This run uses the IHP SG13G2 PDK with a modified .lib file. The gates' delay, capacitance and power values were changed, so the results differ from those of the original IHP SG13G2. The other PDK files (.lef, .gds, wire RC) are unchanged.

## config.mk

```make
export PLATFORM = ihp-sg13g2
export DESIGN_NAME = cu_sequencer_flat
export DESIGN_NICKNAME = d
export VERILOG_FILES = /design/src/rtl/cu_sequencer_if.sv /design/src/rtl/cu_sequencer.sv /design/src/flat_wrapper.sv
export SDC_FILE = /design/constraint.sdc
export NUM_CORES = 1
export LEC_CHECK = 0
export ABC_AREA = 1
export BUFFER_PORTS_ARGS = -buffer_cell sg13g2_buf_2
export CORE_MARGIN = 20
export CORE_UTILIZATION = 45
export DETAILED_ROUTE_END_ITERATION = 10
export LIB_FILES = /design/modified/sg13g2_stdcell_typ_1p20V_25C.lib
export PLACE_DENSITY = 0.73
export SLEW_MARGIN = 20
export SYNTH_ARGS = -nofsm -noshare
export SYNTH_HDL_FRONTEND = slang
export SYNTH_SLANG_ARGS = --single-unit
```

## constraint.sdc

```tcl
create_clock -name clk -period 1 [get_ports clk]
set_input_delay 0.2 -clock clk [delete_from_list [all_inputs] [get_ports clk]]
set_output_delay 0.2 -clock clk [all_outputs]
set_load 0.005 [all_outputs]
```

## src/rtl/cu_sequencer_if.sv

```systemverilog
// Bundles the microinstruction/status inputs and the control-state outputs
// of the microprogram sequencer. The master side is the control ROM /
// status logic; the slave side is the sequencer itself.
interface cu_sequencer_if #(
  parameter int STATE_W  = 7,
  parameter int MAX_WAIT = 16
);
  localparam int CNT_W = $clog2(MAX_WAIT + 1);

  logic [2:0]         n_code;
  logic [1:0]         cond_sel;
  logic               cond_inv;
  logic [3:0]         cond_in;
  logic [STATE_W-1:0] encoder_state;
  logic [STATE_W-1:0] cr_target;
  logic               stall;

  logic [STATE_W-1:0] state;
  logic               waiting;
  logic               timeout;
  logic [CNT_W-1:0]   wait_cnt;

  modport master (
    output n_code, cond_sel, cond_inv, cond_in, encoder_state, cr_target, stall,
    input  state, waiting, timeout, wait_cnt
  );

  modport slave (
    input  n_code, cond_sel, cond_inv, cond_in, encoder_state, cr_target, stall,
    output state, waiting, timeout, wait_cnt
  );
endinterface

```

## src/rtl/cu_sequencer.sv

```systemverilog
// Microprogram sequencer: selects the next control-ROM address from the
// microinstruction's next-state code and a selected condition bit, and
// supervises memory-wait holds with a timeout into an error state.
//
// n_code | meaning
// -------+-----------------------------------------------
// 000    | fetch: go to FETCH_STATE
// 001    | dispatch: go to encoder_state
// 010    | jump: go to cr_target
// 011    | increment: go to state+1 (wraps)
// 100    | cond branch: cond ? cr_target : state+1
// 101    | cond dispatch: cond ? encoder_state : cr_target
// 110    | wait: cond ? state+1 : hold (timeout -> ERR_STATE)
// 111    | cond return: cond ? FETCH_STATE : state+1
module cu_sequencer #(
  parameter int STATE_W     = 7,
  parameter int FETCH_STATE = 0,
  parameter int ERR_STATE   = 127,
  parameter int MAX_WAIT    = 16
) (
  input  logic           clk,
  input  logic           reset_n,
  cu_sequencer_if.slave  bus
);
  localparam int CNT_W = $clog2(MAX_WAIT + 1);
  localparam logic [STATE_W-1:0] L_FETCH = STATE_W'(FETCH_STATE);
  localparam logic [STATE_W-1:0] L_ERR   = STATE_W'(ERR_STATE);
  localparam logic [CNT_W-1:0]   L_LAST  = CNT_W'(MAX_WAIT - 1);

  typedef enum logic [2:0] {
    NC_FETCH     = 3'b000,
    NC_DISPATCH  = 3'b001,
    NC_JUMP      = 3'b010,
    NC_INC       = 3'b011,
    NC_CBRANCH   = 3'b100,
    NC_CDISPATCH = 3'b101,
    NC_WAIT      = 3'b110,
    NC_CRETURN   = 3'b111
  } ncode_e;

  logic [STATE_W-1:0] r_state;
  logic [CNT_W-1:0]   r_wait_cnt;
  logic               r_waiting;
  logic               r_timeout;

  logic [STATE_W-1:0] w_state_nxt;
  logic [CNT_W-1:0]   w_wait_cnt_nxt;
  logic               w_waiting_nxt;
  logic               w_timeout_nxt;
  logic [STATE_W-1:0] w_inc;
  logic               w_cond;
  ncode_e             w_n_code;

  assign w_n_code = ncode_e'(bus.n_code);
  assign w_cond   = bus.cond_in[bus.cond_sel] ^ bus.cond_inv;
  assign w_inc    = r_state + STATE_W'(1);

  // Sequencer registers; reset drops any wait in progress without a timeout.
  always_ff @(posedge clk or negedge reset_n) begin
    if (!reset_n) begin
      r_state    <= L_FETCH;
      r_wait_cnt <= '0;
      r_waiting  <= 1'b0;
      r_timeout  <= 1'b0;
    end else begin
      r_state    <= w_state_nxt;
      r_wait_cnt <= w_wait_cnt_nxt;
      r_waiting  <= w_waiting_nxt;
      r_timeout  <= w_timeout_nxt;
    end
  end

  // Next-state selection; stall freezes everything except the timeout pulse.
  always_comb begin
    w_state_nxt    = r_state;
    w_wait_cnt_nxt = r_wait_cnt;
    w_waiting_nxt  = r_waiting;
    w_timeout_nxt  = 1'b0;
    if (!bus.stall) begin
      w_wait_cnt_nxt = '0;
      w_waiting_nxt  = 1'b0;
      case (w_n_code)
        NC_FETCH:     w_state_nxt = L_FETCH;
        NC_DISPATCH:  w_state_nxt = bus.encoder_state;
        NC_JUMP:      w_state_nxt = bus.cr_target;
        NC_INC:       w_state_nxt = w_inc;
        NC_CBRANCH:   w_state_nxt = w_cond ? bus.cr_target : w_inc;
        NC_CDISPATCH: w_state_nxt = w_cond ? bus.encoder_state : bus.cr_target;
        NC_WAIT: begin
          if (w_cond) begin
            w_state_nxt = w_inc;
          end else if (r_wait_cnt == L_LAST) begin
            // Last permitted unsatisfied cycle: abandon the wait.
            w_state_nxt   = L_ERR;
            w_timeout_nxt = 1'b1;
          end else begin
            w_state_nxt    = r_state;
            w_wait_cnt_nxt = r_wait_cnt + CNT_W'(1);
            w_waiting_nxt  = 1'b1;
          end
        end
        NC_CRETURN:   w_state_nxt = w_cond ? L_FETCH : w_inc;
        default:      w_state_nxt = L_FETCH;
      endcase
    end
  end

  assign bus.state    = r_state;
  assign bus.wait_cnt = r_wait_cnt;
  assign bus.waiting  = r_waiting;
  assign bus.timeout  = r_timeout;
endmodule
```

## src/flat_wrapper.sv

```systemverilog
// flat-port wrapper written by rule: the top's interface ports become plain ports
module cu_sequencer_flat 
#(
  parameter int STATE_W     = 7,
  parameter int FETCH_STATE = 0,
  parameter int ERR_STATE   = 127,
  parameter int MAX_WAIT    = 16
)
  (clk, reset_n, bus_n_code, bus_cond_sel, bus_cond_inv, bus_cond_in, bus_encoder_state, bus_cr_target, bus_stall, bus_state, bus_waiting, bus_timeout, bus_wait_cnt);
  cu_sequencer_if #(.STATE_W(STATE_W), .MAX_WAIT(MAX_WAIT)) bus_i ();
  input  logic clk;
  input  logic reset_n;
  input wire logic [$bits(bus_i.n_code)-1:0] bus_n_code;
  input wire logic [$bits(bus_i.cond_sel)-1:0] bus_cond_sel;
  input wire logic [$bits(bus_i.cond_inv)-1:0] bus_cond_inv;
  input wire logic [$bits(bus_i.cond_in)-1:0] bus_cond_in;
  input wire logic [$bits(bus_i.encoder_state)-1:0] bus_encoder_state;
  input wire logic [$bits(bus_i.cr_target)-1:0] bus_cr_target;
  input wire logic [$bits(bus_i.stall)-1:0] bus_stall;
  output wire logic [$bits(bus_i.state)-1:0] bus_state;
  output wire logic [$bits(bus_i.waiting)-1:0] bus_waiting;
  output wire logic [$bits(bus_i.timeout)-1:0] bus_timeout;
  output wire logic [$bits(bus_i.wait_cnt)-1:0] bus_wait_cnt;
  assign bus_i.n_code = bus_n_code;
  assign bus_i.cond_sel = bus_cond_sel;
  assign bus_i.cond_inv = bus_cond_inv;
  assign bus_i.cond_in = bus_cond_in;
  assign bus_i.encoder_state = bus_encoder_state;
  assign bus_i.cr_target = bus_cr_target;
  assign bus_i.stall = bus_stall;
  assign bus_state = bus_i.state;
  assign bus_waiting = bus_i.waiting;
  assign bus_timeout = bus_i.timeout;
  assign bus_wait_cnt = bus_i.wait_cnt;
  cu_sequencer #(.STATE_W(STATE_W), .FETCH_STATE(FETCH_STATE), .ERR_STATE(ERR_STATE), .MAX_WAIT(MAX_WAIT)) u_core (.clk(clk), .reset_n(reset_n), .bus(bus_i));
endmodule
```

## ihp-sg13g2_excerpts/config.mk

```make
# Excerpt of ihp-sg13g2/config.mk
# A value set with ?= is a default, which the design's own settings replace.
export DONT_USE_CELLS += \
sg13g2_lgcp_1 \
sg13g2_sighold \
sg13g2_slgcp_1 \
sg13g2_dfrbp_2
export CORE_MARGIN ?= 17.5
export PLACE_DENSITY ?= 0.65
export MIN_ROUTING_LAYER    ?= Metal2
export MAX_ROUTING_LAYER    ?= Metal5
```

## ihp-sg13g2_excerpts/tech.lef

```lef
# Excerpt of ihp-sg13g2/lef/sg13g2_tech.lef
LAYER Metal2
  TYPE ROUTING ;
  DIRECTION VERTICAL ;
  PITCH 0.48 ;
  WIDTH 0.20 ;
END Metal2
LAYER Metal3
  TYPE ROUTING ;
  DIRECTION HORIZONTAL ;
  PITCH 0.42 ;
  WIDTH 0.20 ;
END Metal3
LAYER Metal4
  TYPE ROUTING ;
  DIRECTION VERTICAL ;
  PITCH 0.48 ;
  WIDTH 0.20 ;
END Metal4
LAYER Metal5
  TYPE ROUTING ;
  DIRECTION HORIZONTAL ;
  PITCH 0.42 ;
  WIDTH 0.20 ;
END Metal5
# Excerpt of ihp-sg13g2/lef/sg13g2_stdcell.lef
SITE CoreSite
  CLASS CORE ;
  SIZE 0.48 BY 3.78 ;
END CoreSite
```

## ihp-sg13g2_excerpts/setRC.tcl

```tcl
# Excerpt of ihp-sg13g2/setRC.tcl
# Resistance in kohm and capacitance in pF, per um of wire. Final timing uses extracted values instead.
set_layer_rc -layer Metal2 -resistance 2.53519E-03 -capacitance 1.69121E-04
set_layer_rc -layer Metal3 -resistance 1.54329E-03 -capacitance 1.82832E-04
set_layer_rc -layer Metal4 -resistance 6.31424E-04 -capacitance 1.66454E-04
set_layer_rc -layer Metal5 -resistance 6.84051E-04 -capacitance 8.57431E-05
set_wire_rc -signal -resistance 2.07259E-03 -capacitance 1.73072E-04
set_wire_rc -clock -resistance 2.48603E-03 -capacitance 1.44812E-04
```

## ihp-sg13g2_excerpts/modified/cells.lib

```liberty
/* modified .lib: these are not the original PDK's values */
/* Excerpt of the modified library that the flow read. It holds, for a selection of cell families,
   the type with the most total area after synthesis (run 1). It also covers part of the worst setup
   path after layout (run 1). Delay tables are given for some arcs of that path, cut to the rows and
   columns near its slews and loads. The other tables are samples, cut to their first index points.
   Other cells, attributes and tables are omitted. */
/* /design/modified/sg13g2_stdcell_typ_1p20V_25C.lib (modified) */
library (sg13g2_stdcell_typ_1p20V_25C) {
  delay_model : table_lookup;
  capacitive_load_unit (1,pf);
  leakage_power_unit : "1pW";
  time_unit : "1ns";
  voltage_unit : "1V";
  nom_voltage : 1.2;
  power_lut_template (POWER_7x7ds1) {
    variable_1 : input_transition_time;
    variable_2 : total_output_net_capacitance;
  }
  lu_table_template (TIMING_DELAY_7x7ds1) {
    variable_1 : input_net_transition;
    variable_2 : total_output_net_capacitance;
  }
  power_lut_template (passive_POWER_7x1ds1) {
    variable_1 : input_transition_time;
  }
  cell (sg13g2_a21oi_1) {
    area : 9.072;
    cell_leakage_power : 67.5414;
    pin (Y) {
      direction : "output";
      function : "!((A1*A2)+B1)";
      max_capacitance : 0.3;
      timing () {
        related_pin : "A1";
        timing_sense : negative_unate;
        timing_type : combinational;
        cell_rise (TIMING_DELAY_7x7ds1) {
          index_1 ("0.0186, 0.0966");
          index_2 ("0.001, 0.0234, 0.039");
          values ( \
            "0.0483175, 0.184064, 0.276798", \
            "0.0748272, 0.217497, 0.310668" \
          );
        }
      }
    }
    pin (A1) {
      direction : "input";
      capacitance : 0.002381;
      rise_capacitance : 0.00235888;
      fall_capacitance : 0.00240312;
    }
    pin (A2) {
      direction : "input";
      capacitance : 0.0024091;
      rise_capacitance : 0.0024457;
      fall_capacitance : 0.0023725;
    }
    pin (B1) {
      direction : "input";
      capacitance : 0.00227385;
      rise_capacitance : 0.00232955;
      fall_capacitance : 0.00221815;
    }
  }
  cell (sg13g2_buf_8) {
    area : 23.5872;
    cell_leakage_power : 387.906;
    pin (X) {
      direction : "output";
      function : "A";
      max_capacitance : 2.4;
      timing () {
        related_pin : "A";
        timing_sense : positive_unate;
        timing_type : combinational;
        cell_rise (TIMING_DELAY_7x7ds1) {
          index_1 ("0.0186, 0.0966, 0.174");
          index_2 ("0.001, 0.1872");
          values ( \
            "0.0508421, 0.117127", \
            "0.0852474, 0.152602", \
            "0.107631, 0.176773" \
          );
        }
      }
    }
    pin (A) {
      direction : "input";
      capacitance : 0.00702394;
      rise_capacitance : 0.00714126;
      fall_capacitance : 0.00690663;
    }
  }
  cell (sg13g2_dfrbpq_1) {
    area : 48.9888;
    cell_leakage_power : 444.149;
    pin (Q) {
      direction : "output";
      function : "IQ";
      max_capacitance : 0.3;
      timing () {
        related_pin : "CLK";
        timing_sense : non_unate;
        timing_type : rising_edge;
        cell_rise (TIMING_DELAY_7x7ds1) {
          index_1 ("0.0186, 0.0966, 0.174");
          index_2 ("0.001, 0.0234");
          values ( \
            "0.156312, 0.221556", \
            "0.193883, 0.259702", \
            "0.219552, 0.28525" \
          );
        }
      }
    }
    pin (CLK) {
      direction : "input";
      capacitance : 0.00224344;
      rise_capacitance : 0.00240517;
      fall_capacitance : 0.00205475;
      internal_power () {
        rise_power (passive_POWER_7x1ds1) {
          index_1 ("0.0186, 0.0966, 0.174");
          values ( \
            "0.00994212, 0.00959445, 0.00961821" \
          );
        }
      }
    }
    pin (D) {
      direction : "input";
      capacitance : 0.00114989;
      rise_capacitance : 0.00114172;
      fall_capacitance : 0.00115807;
    }
    pin (RESET_B) {
      direction : "input";
      capacitance : 0.00412019;
      rise_capacitance : 0.00412824;
      fall_capacitance : 0.00411349;
    }
    ff (IQ,IQN) {
      clear : "RESET_B'";
      clocked_on : "CLK";
      next_state : "D";
    }
  }
  cell (sg13g2_inv_1) {
    area : 5.4432;
    cell_leakage_power : 38.432;
    pin (Y) {
      direction : "output";
      function : "!(A)";
      max_capacitance : 0.3;
      timing () {
        related_pin : "A";
        timing_sense : negative_unate;
        timing_type : combinational;
        cell_fall (TIMING_DELAY_7x7ds1) {
          index_1 ("0.0186, 0.0966");
          index_2 ("0.001, 0.0234");
          values ( \
            "0.014714, 0.0533897", \
            "0.0293663, 0.087209" \
          );
        }
      }
    }
    pin (A) {
      direction : "input";
      capacitance : 0.00309685;
      rise_capacitance : 0.00315274;
      fall_capacitance : 0.00304097;
    }
  }
  cell (sg13g2_nand2_1) {
    area : 7.2576;
    cell_leakage_power : 69.8712;
    pin (Y) {
      direction : "output";
      function : "!(A*B)";
      max_capacitance : 0.3;
      internal_power () {
        related_pin : "B";
        rise_power (POWER_7x7ds1) {
          index_1 ("0.0186, 0.0966");
          index_2 ("0.001, 0.0234");
          values ( \
            "0.0015537, 0.00167122", \
            "0.00143219, 0.00156279" \
          );
        }
      }
    }
    pin (A) {
      direction : "input";
      capacitance : 0.00245304;
      rise_capacitance : 0.00248849;
      fall_capacitance : 0.00241759;
    }
    pin (B) {
      direction : "input";
      capacitance : 0.0025314;
      rise_capacitance : 0.00263163;
      fall_capacitance : 0.00243117;
    }
  }
  cell (sg13g2_nand2b_1) {
    area : 9.072;
    pin (Y) {
      direction : "output";
      function : "!(!A_N*B)";
      max_capacitance : 0.3;
      timing () {
        related_pin : "B";
        timing_sense : negative_unate;
        timing_type : combinational;
        cell_fall (TIMING_DELAY_7x7ds1) {
          index_1 ("0.0186, 0.0966");
          index_2 ("0.001, 0.0234, 0.039");
          values ( \
            "0.024606, 0.0861289, 0.1277", \
            "0.0397599, 0.109178, 0.151351" \
          );
        }
      }
    }
    pin (A_N) {
      direction : "input";
      capacitance : 0.00190585;
      rise_capacitance : 0.00193129;
      fall_capacitance : 0.00188042;
    }
    pin (B) {
      direction : "input";
      capacitance : 0.00257156;
      rise_capacitance : 0.00267215;
      fall_capacitance : 0.00247098;
    }
  }
  cell (sg13g2_nor2_1) {
    area : 7.2576;
    cell_leakage_power : 62.1926;
    pin (Y) {
      direction : "output";
      function : "!(A+B)";
      max_capacitance : 0.3;
      timing () {
        related_pin : "A";
        timing_sense : negative_unate;
        timing_type : combinational;
        cell_rise (TIMING_DELAY_7x7ds1) {
          index_1 ("0.0186, 0.0966, 0.174");
          index_2 ("0.001, 0.0234");
          values ( \
            "0.030622, 0.126229", \
            "0.0478957, 0.148949", \
            "0.0572816, 0.168773" \
          );
        }
      }
      internal_power () {
        related_pin : "B";
        rise_power (POWER_7x7ds1) {
          index_1 ("0.0186, 0.0966");
          index_2 ("0.001, 0.0234, 0.039");
          values ( \
            "0.00193233, 0.00229375, 0.00229592", \
            "0.00186016, 0.00207464, 0.00210536" \
          );
        }
      }
    }
    pin (A) {
      direction : "input";
      capacitance : 0.00240214;
      rise_capacitance : 0.00237962;
      fall_capacitance : 0.00242465;
    }
    pin (B) {
      direction : "input";
      capacitance : 0.00230606;
      rise_capacitance : 0.00236429;
      fall_capacitance : 0.00224782;
    }
  }
  cell (sg13g2_xnor2_1) {
    area : 14.5152;
    cell_leakage_power : 118.808;
    pin (Y) {
      direction : "output";
      function : "!(A^B)";
      max_capacitance : 0.3;
      timing () {
        related_pin : "A";
        timing_sense : non_unate;
        timing_type : combinational;
        cell_rise (TIMING_DELAY_7x7ds1) {
          index_1 ("0.0186, 0.0966, 0.174");
          index_2 ("0.001, 0.0234, 0.039");
          values ( \
            "0.042429, 0.145404, 0.215551", \
            "0.0639115, 0.170495, 0.240926", \
            "0.0772568, 0.192166, 0.263206" \
          );
        }
      }
    }
    pin (A) {
      direction : "input";
      capacitance : 0.00489096;
      rise_capacitance : 0.00491983;
      fall_capacitance : 0.00486208;
    }
    pin (B) {
      direction : "input";
      capacitance : 0.00442683;
      rise_capacitance : 0.00444536;
      fall_capacitance : 0.0044083;
    }
  }
}
```

# results with the modified .lib
# Cells and area after synthesis (run 1), for the excerpt's cell types
[synth_cell_usage] cell="dfrbpq_1" n=14 total_area_um2=685.8
[synth_cell_usage] cell="nand2_1" n=38 total_area_um2=275.8
[synth_cell_usage] cell="nor2_1" n=20 total_area_um2=145.2
[synth_cell_usage] cell="inv_1" n=20 total_area_um2=108.9
[synth_cell_usage] cell="xnor2_1" n=3 total_area_um2=43.5
[synth_cell_usage] cell="buf_8" n=1 total_area_um2=23.6
[synth_cell_usage] cell="a21oi_1" n=2 total_area_um2=18.1
[synth_cell_usage] cell="nand2b_1" n=2 total_area_um2=18.1
[synth_cell_usage] cell="other types (11)" n=49 total_area_um2=489.9
[synth_cell_usage] cell="all cells" n=149 total_area_um2=1809.0

# Cell delays on the worst setup path of the routed design (run 1)
# With extracted wires. A load is pins plus wire; the timer also models wire resistance, so a delay can differ from the table's value at that load.
[layout_path_start] path_type="register -> register" launch_clock_arrival_ns=0.1422
[layout_arcs] cell="dfrbpq_1" arc="CLK to Q" edge_in_out="rise to rise" input_wire_delay_ns=0.0000 in_slew_ns=0.0544 load_cap_pF=0.0084 cell_delay_ns=0.1952
[layout_arcs] cell="inv_1" arc="A to Y" edge_in_out="rise to fall" input_wire_delay_ns=0.0001 in_slew_ns=0.0440 load_cap_pF=0.0064 cell_delay_ns=0.0303
[layout_arcs] cell="nor3_1" arc="B to Y" edge_in_out="fall to rise" input_wire_delay_ns=0.0000 in_slew_ns=0.0220 load_cap_pF=0.0078 cell_delay_ns=0.0967
[layout_arcs] cell="nand2_1" arc="A to Y" edge_in_out="rise to fall" input_wire_delay_ns=0.0001 in_slew_ns=0.0953 load_cap_pF=0.0088 cell_delay_ns=0.0597
[layout_arcs] cell="nor2_1" arc="B to Y" edge_in_out="fall to rise" input_wire_delay_ns=0.0001 in_slew_ns=0.0465 load_cap_pF=0.0092 cell_delay_ns=0.0685
[layout_arcs] cell="nand2b_1" arc="B to Y" edge_in_out="rise to fall" input_wire_delay_ns=0.0001 in_slew_ns=0.0690 load_cap_pF=0.0257 cell_delay_ns=0.1069
[layout_arcs] cell="nand2_2" arc="B to Y" edge_in_out="fall to rise" input_wire_delay_ns=0.0003 in_slew_ns=0.1018 load_cap_pF=0.0357 cell_delay_ns=0.0744
[layout_arcs] cell="nand2_1" arc="A to Y" edge_in_out="rise to fall" input_wire_delay_ns=0.0003 in_slew_ns=0.0625 load_cap_pF=0.0030 cell_delay_ns=0.0339
[layout_arcs] cell="nor2_1" arc="A to Y" edge_in_out="fall to rise" input_wire_delay_ns=0.0000 in_slew_ns=0.0240 load_cap_pF=0.0037 cell_delay_ns=0.0434
[layout_arcs] cell="nor2b_1" arc="A to Y" edge_in_out="rise to fall" input_wire_delay_ns=0.0000 in_slew_ns=0.0357 load_cap_pF=0.0018 cell_delay_ns=0.0208
[layout_path_end] arrival_time_ns=0.8730 required_time_ns=1.0402 path_slack_ns=0.1672

# results with the modified .lib
==> results.sh, run 1 <==
export IMPL_max_vdd_ir_drop_mv=10.3
export IMPL_cts_sinks=14
export IMPL_finClkSkew_ns=0.00375
export IMPL_postRouteAntennaNets=0
export IMPL_clkTransAtPathRegs_ns=0.05
export IMPL_start_util_pct=47.6
export IMPL_rr_worst_depth=9
export IMPL_cts_buffer_depth=2
export IMPL_setup_viol=0
export IMPL_rr_startpoint="u_core.bus.wait_cnt[1]"
export IMPL_drive_gt1_share_pct=25.8
export IMPL_grt_use_total_pct=5.21
export IMPL_synth_distinct_cells=19
export IMPL_timing_setup_tns_ns=0
export IMPL_ios=41
export IMPL_syn_area_per_cell_um2=12.1
export IMPL_wl_per_cell_um=19.4
export IMPL_period_share_pct=83.3
export IMPL_final_cell_mix="buf_2 (44), nand2_1 (38), inv_1 (20), nor2_1 (20), nand3_1 (20)"
export IMPL_grt_use_metal4_pct=0
export IMPL_gr_total_overflow=0
export IMPL_rows=16
export IMPL_grt_max_degree=9
export IMPL_grt_pass1_vias=1011
export IMPL_nets=223
export IMPL_layout_min_cycle_time_ns=0.833
export IMPL_cts_tree="built"
export IMPL_grt_pass1_wl_um=6210
export IMPL_n_fill_cell=236
export IMPL_register_area_um2=686
export IMPL_ctsHoldBuffers=0
export IMPL_crit_path_start="u_core.bus.wait_cnt[1]"
export IMPL_setup_worst_path_class="register to register"
export IMPL_netlist_area_um2=1810
export IMPL_p_per_area_nw_per_um2=576
export IMPL_final_common_cell="buf_2"
export IMPL_rsz0062_at_grt="false"
export IMPL_insertedDiodeCount=0
export IMPL_antenna_found_initial=0
export IMPL_dr_pass1_iters=4
export IMPL_ys_warn_count=1
export IMPL_wl_um=3770
export IMPL_drv_fanout=0
export IMPL_max_freq_mhz=1200
export IMPL_end_kind="register"
export IMPL_synthFlopType="dfrbpq_1"
export IMPL_multiInputGateArea_um2=974
export IMPL_via_count=976
export IMPL_drc_errors=0
export IMPL_startpoint_type="register"
export IMPL_relSlewSlack_pct=89.7
export IMPL_via_per_inst=5.03
export IMPL_worstPathArrival_ns=0.87
export IMPL_core_area_um2=3800
export IMPL_synth_nets=176
export IMPL_die_h_um=103
export IMPL_cts_root_buf="buf_2"
export IMPL_clk_latency_ns=0.15
export IMPL_worstMarginPinSlew_ns=0.259
export IMPL_area_growth_pct=21.5
export IMPL_leakagePower_nw=69.2
export IMPL_die_area_um2=10700
export IMPL_cts_buffers=3
export IMPL_portBuffers=40
export IMPL_slew_violations=0
export IMPL_initialDrtViolationCount=53
export IMPL_hp_class="input port to register"
export IMPL_yosysSeqAreaShare_pct=37.9
export IMPL_place_hpwl_um=3210
export IMPL_post_cts_resized=0
export IMPL_final_util_pct=57.8
export IMPL_critical_path_max_fanout=8
export IMPL_gp_congestion=0.509
export IMPL_grt_use_metal3_pct=7.91
export IMPL_grtUsagemetal2_pct=13.7
export IMPL_crit_required_ns=1.04
export IMPL_gr_max_usage_layer="Metal2"
export IMPL_synth_cells=149
export IMPL_cts_setup_buffers=0
export IMPL_hold_depth=2
export IMPL_h_tree_depth=1
export IMPL_hold_viol_final=0
export IMPL_status="completed"
export IMPL_die_width_um=103
export IMPL_nWellTaps=0
export IMPL_hp_start="bus_stall"
export IMPL_ys_ff_latch=14
export IMPL_max_cap_violations=0
[layer usage]
layer | part of all wire [%] | routed length (um)
Metal4 | 0.48 | 18
Metal5 | 0 | 0
Metal3 | 42 | 1580
Metal2 | 58 | 2170
[through the flow]
step	power, mW	instance area (um2)	setup WS [ns]	instances	hold WS, ns
6_report	1.27	2200	0.167	194	0.199
5_1_grt	1.35	2200	0.0862	194	0.191
4_1_cts	1.28	2200	0.175	194	0.195
3_5_place_dp	1.12	2170	0.110	191	0.252
3_3_place_gp	1.12	2170	0.126	191	0.255
2_1_floorplan	0.981	1810	0.250	149	0.245
[flip-flops by register name (all words and copies together), names as in the netlist]
name,cells
u_core.bus.state,7
u_core.bus.wait_cnt,5
u_core.bus.waiting,1
u_core.bus.timeout,1
[power breakdown]
| part | switching [mW] | internal [mW] |
|---|---|---|
| Clock | 0.0880 | 0.0684 |
| Sequential | 0.0429 | 0.751 |
| Combinational | 0.138 | 0.177 |
[cells in the mapped netlist (2+ instances only)]
cell	count	area, um2
nand2_1	38	276
inv_1	20	109
nand3_1	20	181
nor2_1	20	145
dfrbpq_1	14	686
nor2b_1	11	99.8
nand3b_1	6	76.2
nor2_2	3	32.7
xnor2_1	3	43.5
a21oi_1	2	18.1
nand2_2	2	21.8
nand2b_1	2	18.1
xor2_1	2	29.0
[path summary, 6_finish.rpt]
check / end / slack, ns
worst max-delay path: u_core.bus.state[2] / 0.17
worst min-delay path: u_core.bus.waiting / 0.20
worst min register to register: u_core.bus.wait_cnt[4] / 0.27
max in group asynchronous: u_core.bus.waiting / 0.56
worst max register to register: u_core.bus.state[2] / 0.17
min in group asynchronous: u_core.bus.state[6] / 0.26
[cells by family (layout without fill, tap and decap cells)]
logic type,count (synthesis),after routing,share of synthesized area [%]
AO/OA/AOI/OAI,3,3,1.71
AND/OR/NAND/NOR,104,104,48.1
flip-flops,14,14,37.9
buffers and inverters,23,68,8.22
XOR/XNOR,5,5,4.01
[worst max-delay path: stages, from the launching register on]
cell and delay [ns]:
dfrbpq_1 0.20, inv_1 0.03, nor3_1 0.10, nand2_1 0.06, nor2_1 0.07, nand2b_1 0.11
nand2_2 0.07, nand2_1 0.03, nor2_1 0.04, nor2b_1 0.02
[final cells by class]
class | count | share of cell area [%]
multi-input combinational | 112 | 44.3
timing repair buffer | 44 | 17.9
inverter | 21 | 5.28
sequential | 14 | 31.2
clock buffer | 3 | 1.24
Note: power is estimated with default switching activity, not from simulation.
==> run 2: changes to the inputs <==
ABC_AREA = 0   (was 1)
CORE_AREA = 20 20 83 86   (was not set)
CORE_MARGIN = not set   (was 20)
CORE_UTILIZATION = not set   (was 45)
DIE_AREA = 0 0 103 106   (was not set)
PLACE_DENSITY = 0.66   (was 0.73)
clock period = 0.8 ns   (was 1 ns; I/O delays follow)
# results with the modified .lib
==> run 2 against run 1 <==
The flow now finishes with violations (negative setup slack). Clock skew barely moved. Sequential share of layout area rose by 1.9 points. Critical path depth fell by 2. Hold slack got worse by 0.053 ns. Routed wire length rose by 1.0%. Synthesized area fell by 18%. Register-to-register slack got worse by 0.19 ns. Combinational power rose by 34%. Worst setup slack got worse by 0.26 ns. Clock power rose by 34%. Die area rose by 2.1%. Critical path type is now input port to register. Critical endpoint is now u_core.bus.state[5]. Largest power group unchanged. Highest routed layer unchanged.
==> results.sh, run 2 <==
export IMPL_status="complete, but fails checks"
export IMPL_violations="negative setup slack"
export IMPL_via_count=861
export IMPL_synth_compound_area_share_pct=15.6
export IMPL_start_util_pct=39.4
export IMPL_hold_viol_final=0
export IMPL_die_width_um=103
export IMPL_gr_total_overflow=0
export IMPL_ys_ff_latch=14
export IMPL_antenna_found_initial=0
export IMPL_cts_buffers=3
export IMPL_synth_nets=118
export IMPL_place_area_um2=1930
export IMPL_dp_slack_ns=-0.272
export IMPL_largest_register_ffs=7
export IMPL_synth_cells=91
export IMPL_ios=41
export IMPL_netlist_area_um2=1490
export IMPL_ys_top_cells_by_area="dfrbpq_1 (46%), a221oi_1 (6.8%), nand2_1 (5.4%), a22oi_1 (5.1%), xnor2_1 (4.9%)"
export IMPL_critical_path_max_fanout=7
export IMPL_syn_area_per_cell_um2=16.3
export IMPL_synth_xor_area_share_pct=7.82
export IMPL_synth_comb_area_leader="simple AND/OR/NAND/NOR gates"
export IMPL_startpoint_type="input port"
export IMPL_dr_pass1_iters=4
export IMPL_hp_class="input port to register"
export IMPL_nets=181
export IMPL_max_freq_mhz=1120
export IMPL_synth_top_cell_by_area="dfrbpq_1"
export IMPL_nWellTaps=0
export IMPL_ys_warn_count=1
export IMPL_final_cell_mix="buf_2 (42), buf_1 (19), dfrbpq_1 (14), nand2_1 (11), inv_1 (9)"
export IMPL_total_power_mw=1.60
export IMPL_die_area_um2=10900
export IMPL_design_area_um2=2070
export IMPL_period_share_pct=111
export IMPL_via_per_inst=5.66
export IMPL_worstPathArrival_ns=0.92
export IMPL_muxShareOfSynthArea_pct=2.56
export IMPL_synth_top_area_share_pct=46.2
export IMPL_layout_min_cycle_time_ns=0.889
export IMPL_multiInputGateArea_um2=748
export IMPL_setup_worst_path_class="input port to register"
export IMPL_final_util_pct=54.9
export IMPL_clk_latency_ns=0.15
export IMPL_insertedDiodeCount=0
export IMPL_cts_sinks=14
export IMPL_cts_buffer_depth=2
export IMPL_cts_tree="built"
export IMPL_final_common_cell="buf_2"
export IMPL_drv_fanout=0
export IMPL_place_hpwl_um=3140
export IMPL_synth_simple_area_share_pct=22.5
export IMPL_postRouteAntennaNets=0
export IMPL_portBuffers=40
export IMPL_grt_pass1_vias=916
export IMPL_synth_common_cells="dfrbpq_1 (14), nand2_1 (11), inv_1 (9)"
export IMPL_leakagePower_nw=74.4
export IMPL_register_area_um2=686
export IMPL_wl_um=3810
export IMPL_yosysMostFrequentCell="dfrbpq_1"
export IMPL_n_fill_cell=214
export IMPL_setup_viol=8
export IMPL_p_per_area_nw_per_um2=773
export IMPL_drive_gt1_share_pct=35.5
export IMPL_wl_per_cell_um=25.1
export IMPL_grt_max_degree=9
export IMPL_die_h_um=106
export IMPL_grt_use_total_pct=4.86
export IMPL_initialDrtViolationCount=45
export IMPL_clkTransAtPathRegs_ns=0.07
export IMPL_crit_required_ns=0.83
export IMPL_rsz0062_at_grt="true"
export IMPL_area_growth_pct=39.3
export IMPL_ctsHoldBuffers=0
export IMPL_synth_distinct_cells=24
export IMPL_rows=16
export IMPL_cts_root_buf="buf_2"
export IMPL_worstMarginPinSlew_ns=0.188
export IMPL_core_area_um2=3770
export IMPL_end_kind="register"
export IMPL_max_vdd_ir_drop_mv=6.19
export IMPL_max_cap_violations=0
export IMPL_finClkSkew_ns=0.00422
export IMPL_drc_errors=0
export IMPL_gp_congestion=0.548
export IMPL_slew_violations=0
export IMPL_fin_ws_ns=-0.0893
export IMPL_relSlewSlack_pct=92.5
export IMPL_yosysSeqAreaShare_pct=46.2
export IMPL_synthFlopType="dfrbpq_1"
export IMPL_timing_setup_tns_ns=-0.447
export IMPL_grt_pass1_wl_um=5760
export IMPL_h_tree_depth=1
==> run 2: path summary, 6_finish.rpt <==
path                            cells past startpoint  slack, ns                     end                start
worst min register to register                      2       0.29      u_core.bus.waiting   u_core.bus.waiting
max in group asynchronous                           2       0.44  u_core.bus.wait_cnt[4]              reset_n
min in group asynchronous                           1       0.20     u_core.bus.state[1]              reset_n
worst max register to register                      6      -0.02     u_core.bus.state[5]  u_core.bus.state[2]
worst min-delay path                                3       0.15     u_core.bus.state[1]     bus_cr_target[1]
worst max-delay path                                7      -0.09     u_core.bus.state[5]      bus_cond_sel[0]
==> run 2: per-layer routing <==
metal	GRT usage (%)	wire, um	vias to the layer above
Metal4	0	35	0
Metal5	0	0	-
Metal3	7.97	1740	16
Metal1	-	-	461
Metal2	12.1	2030	384
==> run 2: cell families (layout without fill, tap and decap cells) <==
group,Yosys count,count (layout)
AND/OR/NAND/NOR,38,38
buffers and inverters,11,72
AO/OA/AOI/OAI,19,19
multiplexers,1,1
XOR/XNOR,8,8
flip-flops,14,14
==> run 2: worst max-delay path: stages <==
cell and delay, ns:
buf_16 0.04, mux4_1 0.15, xnor2_1 0.12, a21oi_2 0.14, buf_1 0.08, a221oi_1 0.14
a22oi_1 0.07
==> run 2: cell type report <==
cell class / instances / area share, %
clock buffer: 3 / 1.31
inverter: 9 / 2.37
multi-input combinational: 66 / 36.1
timing repair buffer: 60 / 27.1
sequential: 14 / 33.1
==> run 2: through the flow <==
stage | hold slack (ns) | instances
global placement | 0.252 | 145
detailed placement | 0.262 | 145
floorplan | 0.246 | 91
finish | 0.146 | 152
global route | 0.136 | 152
CTS | 0.140 | 150
==> run 2: what timing repair did <==
action | CTS | global route
setup endpoints to repair | 10 | 13
gates resized for setup | 6 | 4
setup buffers | 2 | 3
pin swaps | 12 | 12
==> run 2: power by group <==
group / internal [mW] / switching, mW
registers: 0.935 / 0.0352
clock network: 0.0859 / 0.123
logic: 0.235 / 0.186
total: 1.26 / 0.345
==> run 3: changes to the inputs <==
CELL_PAD_IN_SITES_DETAIL_PLACEMENT = 2   (was not set)
CELL_PAD_IN_SITES_GLOBAL_PLACEMENT = 2   (was not set)
CORE_AREA = not set   (was 20 20 83 86)
CORE_MARGIN = 20   (was not set)
CORE_UTILIZATION = 29   (was not set)
DIE_AREA = not set   (was 0 0 103 106)
PLACE_DENSITY = not set   (was 0.66)
PLACE_DENSITY_LB_ADDON = 0.1   (was not set)
RECOVER_POWER = 25   (was not set)
# results with the modified .lib
==> run 3 against run 2 <==
Largest power group unchanged. The flow still finishes with violations (negative setup slack). Final area rose by 0.61%. Largest cell class unchanged. Critical endpoint is now u_core.bus.state[4]. Hold slack gained 0.0046 ns. Flip-flop and latch count did not move.
==> results.sh, run 3 (same netlist as run 2, synthesis figures left out) <==
export IMPL_p_per_area_nw_per_um2=809
export IMPL_worstMarginPinSlew_ns=0.192
export IMPL_h_tree_depth=1
export IMPL_die_area_um2=12500
export IMPL_final_cell_mix="buf_2 (39), buf_1 (19), dfrbpq_1 (14), nand2_1 (11), inv_1 (9)"
export IMPL_nets=181
export IMPL_setup_worst_path_class="input port to register"
export IMPL_gr_total_overflow=0
export IMPL_wl_per_cell_um=26.9
export IMPL_via_per_inst=5.66
export IMPL_hp_class="input port to register"
export IMPL_grt_use_total_pct=4.75
export IMPL_gp_congestion=0.560
export IMPL_ctsHoldBuffers=0
export IMPL_timing_setup_tns_ns=-0.417
export IMPL_wl_metal4_um=55
export IMPL_dr_pass1_iters=4
export IMPL_initialDrtViolationCount=31
export IMPL_slew_violations=0
export IMPL_hold_viol_final=0
export IMPL_portBuffers=40
export IMPL_setup_viol=8
export IMPL_rows=18
export IMPL_drive_gt1_share_pct=36.8
export IMPL_area_growth_pct=40.2
export IMPL_final_common_cell="buf_2"
export IMPL_critical_path_max_fanout=7
export IMPL_grt_pass1_vias=979
export IMPL_cts_sinks=14
export IMPL_relSlewSlack_pct=92.3
export IMPL_clkTransAtPathRegs_ns=0.04
export IMPL_antenna_found_initial=0
export IMPL_insertedDiodeCount=0
export IMPL_max_vdd_ir_drop_mv=4.25
export IMPL_crit_required_ns=0.83
export IMPL_wl_metal3_um=1900
export IMPL_via_count=861
export IMPL_grt_pass1_wl_um=6470
export IMPL_period_share_pct=108
export IMPL_wl_um=4090
export IMPL_fin_ws_ns=-0.0665
export IMPL_ios=41
export IMPL_clk_latency_ns=0.15
export IMPL_postRouteAntennaNets=0
export IMPL_cts_tree="built"
export IMPL_startpoint_type="input port"
export IMPL_holdWs_ns=0.150
export IMPL_die_width_um=112
export IMPL_max_cap_violations=0
export IMPL_place_hpwl_um=3340
export IMPL_worstPathArrival_ns=0.90
export IMPL_end_kind="register"
export IMPL_start_util_pct=30.7
export IMPL_finClkSkew_ns=0.000692
export IMPL_nWellTaps=0
export IMPL_rsz0062_at_grt="true"
export IMPL_layout_min_cycle_time_ns=0.866
export IMPL_drv_fanout=0
export IMPL_violations="negative setup slack"
export IMPL_status="complete, but fails checks"
export IMPL_cts_buffer_depth=2
export IMPL_core_area_um2=4830
export IMPL_max_freq_mhz=1150
export IMPL_drc_errors=0
export IMPL_grt_max_degree=9
export IMPL_wl_metal2_um=2130
export IMPL_cts_buffers=3
export IMPL_largest_register_ffs=7
export IMPL_cts_root_buf="buf_4"
export IMPL_leakagePower_nw=110
export IMPL_die_h_um=112
[run 3: cell types whose count changed in the layout (fill, tap and decap cells not counted)]
| cell | previous run | this run |
|---|---|---|
| buf_8 | 1 | 0 |
| buf_4 | 0 | 4 |
| a21oi_1 | 1 | 0 |
| and3_2 | 0 | 1 |
| and3_1 | 2 | 1 |
| a21oi_2 | 1 | 2 |
| buf_2 | 42 | 39 |
[run 3: final cells by class]
| cell class | instances | area [um2] |
|---|---|---|
| fillers | 341 | 2750 |
| multi-input cells | 66 | 753 |
| flip-flops and latches | 14 | 686 |
| repair buffers | 60 | 552 |
| inverters | 9 | 49.0 |
| clock buffers | 3 | 43.5 |
[run 3: what timing repair did]
action	4_1_cts	5_1_grt
pin swaps	11	20
endpoints found under the setup margin	13	14
setup buffers	2	2
resized for setup	6	7
cloned	0	0
[run 3: critical path, cell delays in order]
cell      delay [ns]
buf_16          0.05
mux4_1          0.14
xnor2_1         0.11
buf_1           0.09
a21oi_2         0.06
nor2_2          0.05
a221oi_1        0.15
a22oi_1         0.08
[run 3: worst paths after layout]
path                                     start                endpoint  slack [ns]  cells past startpoint
hold reg to reg             u_core.bus.waiting      u_core.bus.waiting        0.28                      2
hold / removal                bus_cr_target[0]     u_core.bus.state[0]        0.15                      3
max in group asynchronous              reset_n      u_core.bus.waiting        0.37                      2
setup / recovery               bus_cond_sel[0]     u_core.bus.state[4]       -0.07                      8
setup reg to reg           u_core.bus.state[2]     u_core.bus.state[5]       -0.02                      6
min in group asynchronous              reset_n  u_core.bus.wait_cnt[4]        0.22                      1
[run 3: where the power goes]
part           internal (mW)  switching, mW
Combinational          0.232          0.189
Clock                  0.158          0.133
Sequential             0.940         0.0340
Total                   1.33          0.357
[run 3: routing by layer]
metal   global-route usage [%]  share of wire (%)  vias to the layer above
Metal1                       -                  -                      460
Metal2                    12.0                 52                      391
Metal3                    7.53                 47                       10
Metal4                       0                1.3                        0
Metal5                       0                  0                        -
[run 3: stage by stage]
| stage | power, mW | instance area (um2) | worst slack [ns] | utilization [%] | instances |
|---|---|---|---|---|---|
| finish | 1.69 | 2080 | -0.0665 | 43.1 | 152 |
| global route | 1.77 | 2080 | -0.123 | 43.1 | 152 |
| CTS | 1.69 | 2060 | -0.0722 | 42.6 | 152 |
| detailed placement | 1.39 | 1960 | -0.269 | 40.5 | 148 |
| global placement | 1.38 | 1960 | -0.246 | 40.5 | 148 |
| floorplan | 1.17 | 1490 | -0.106 | - | 91 |
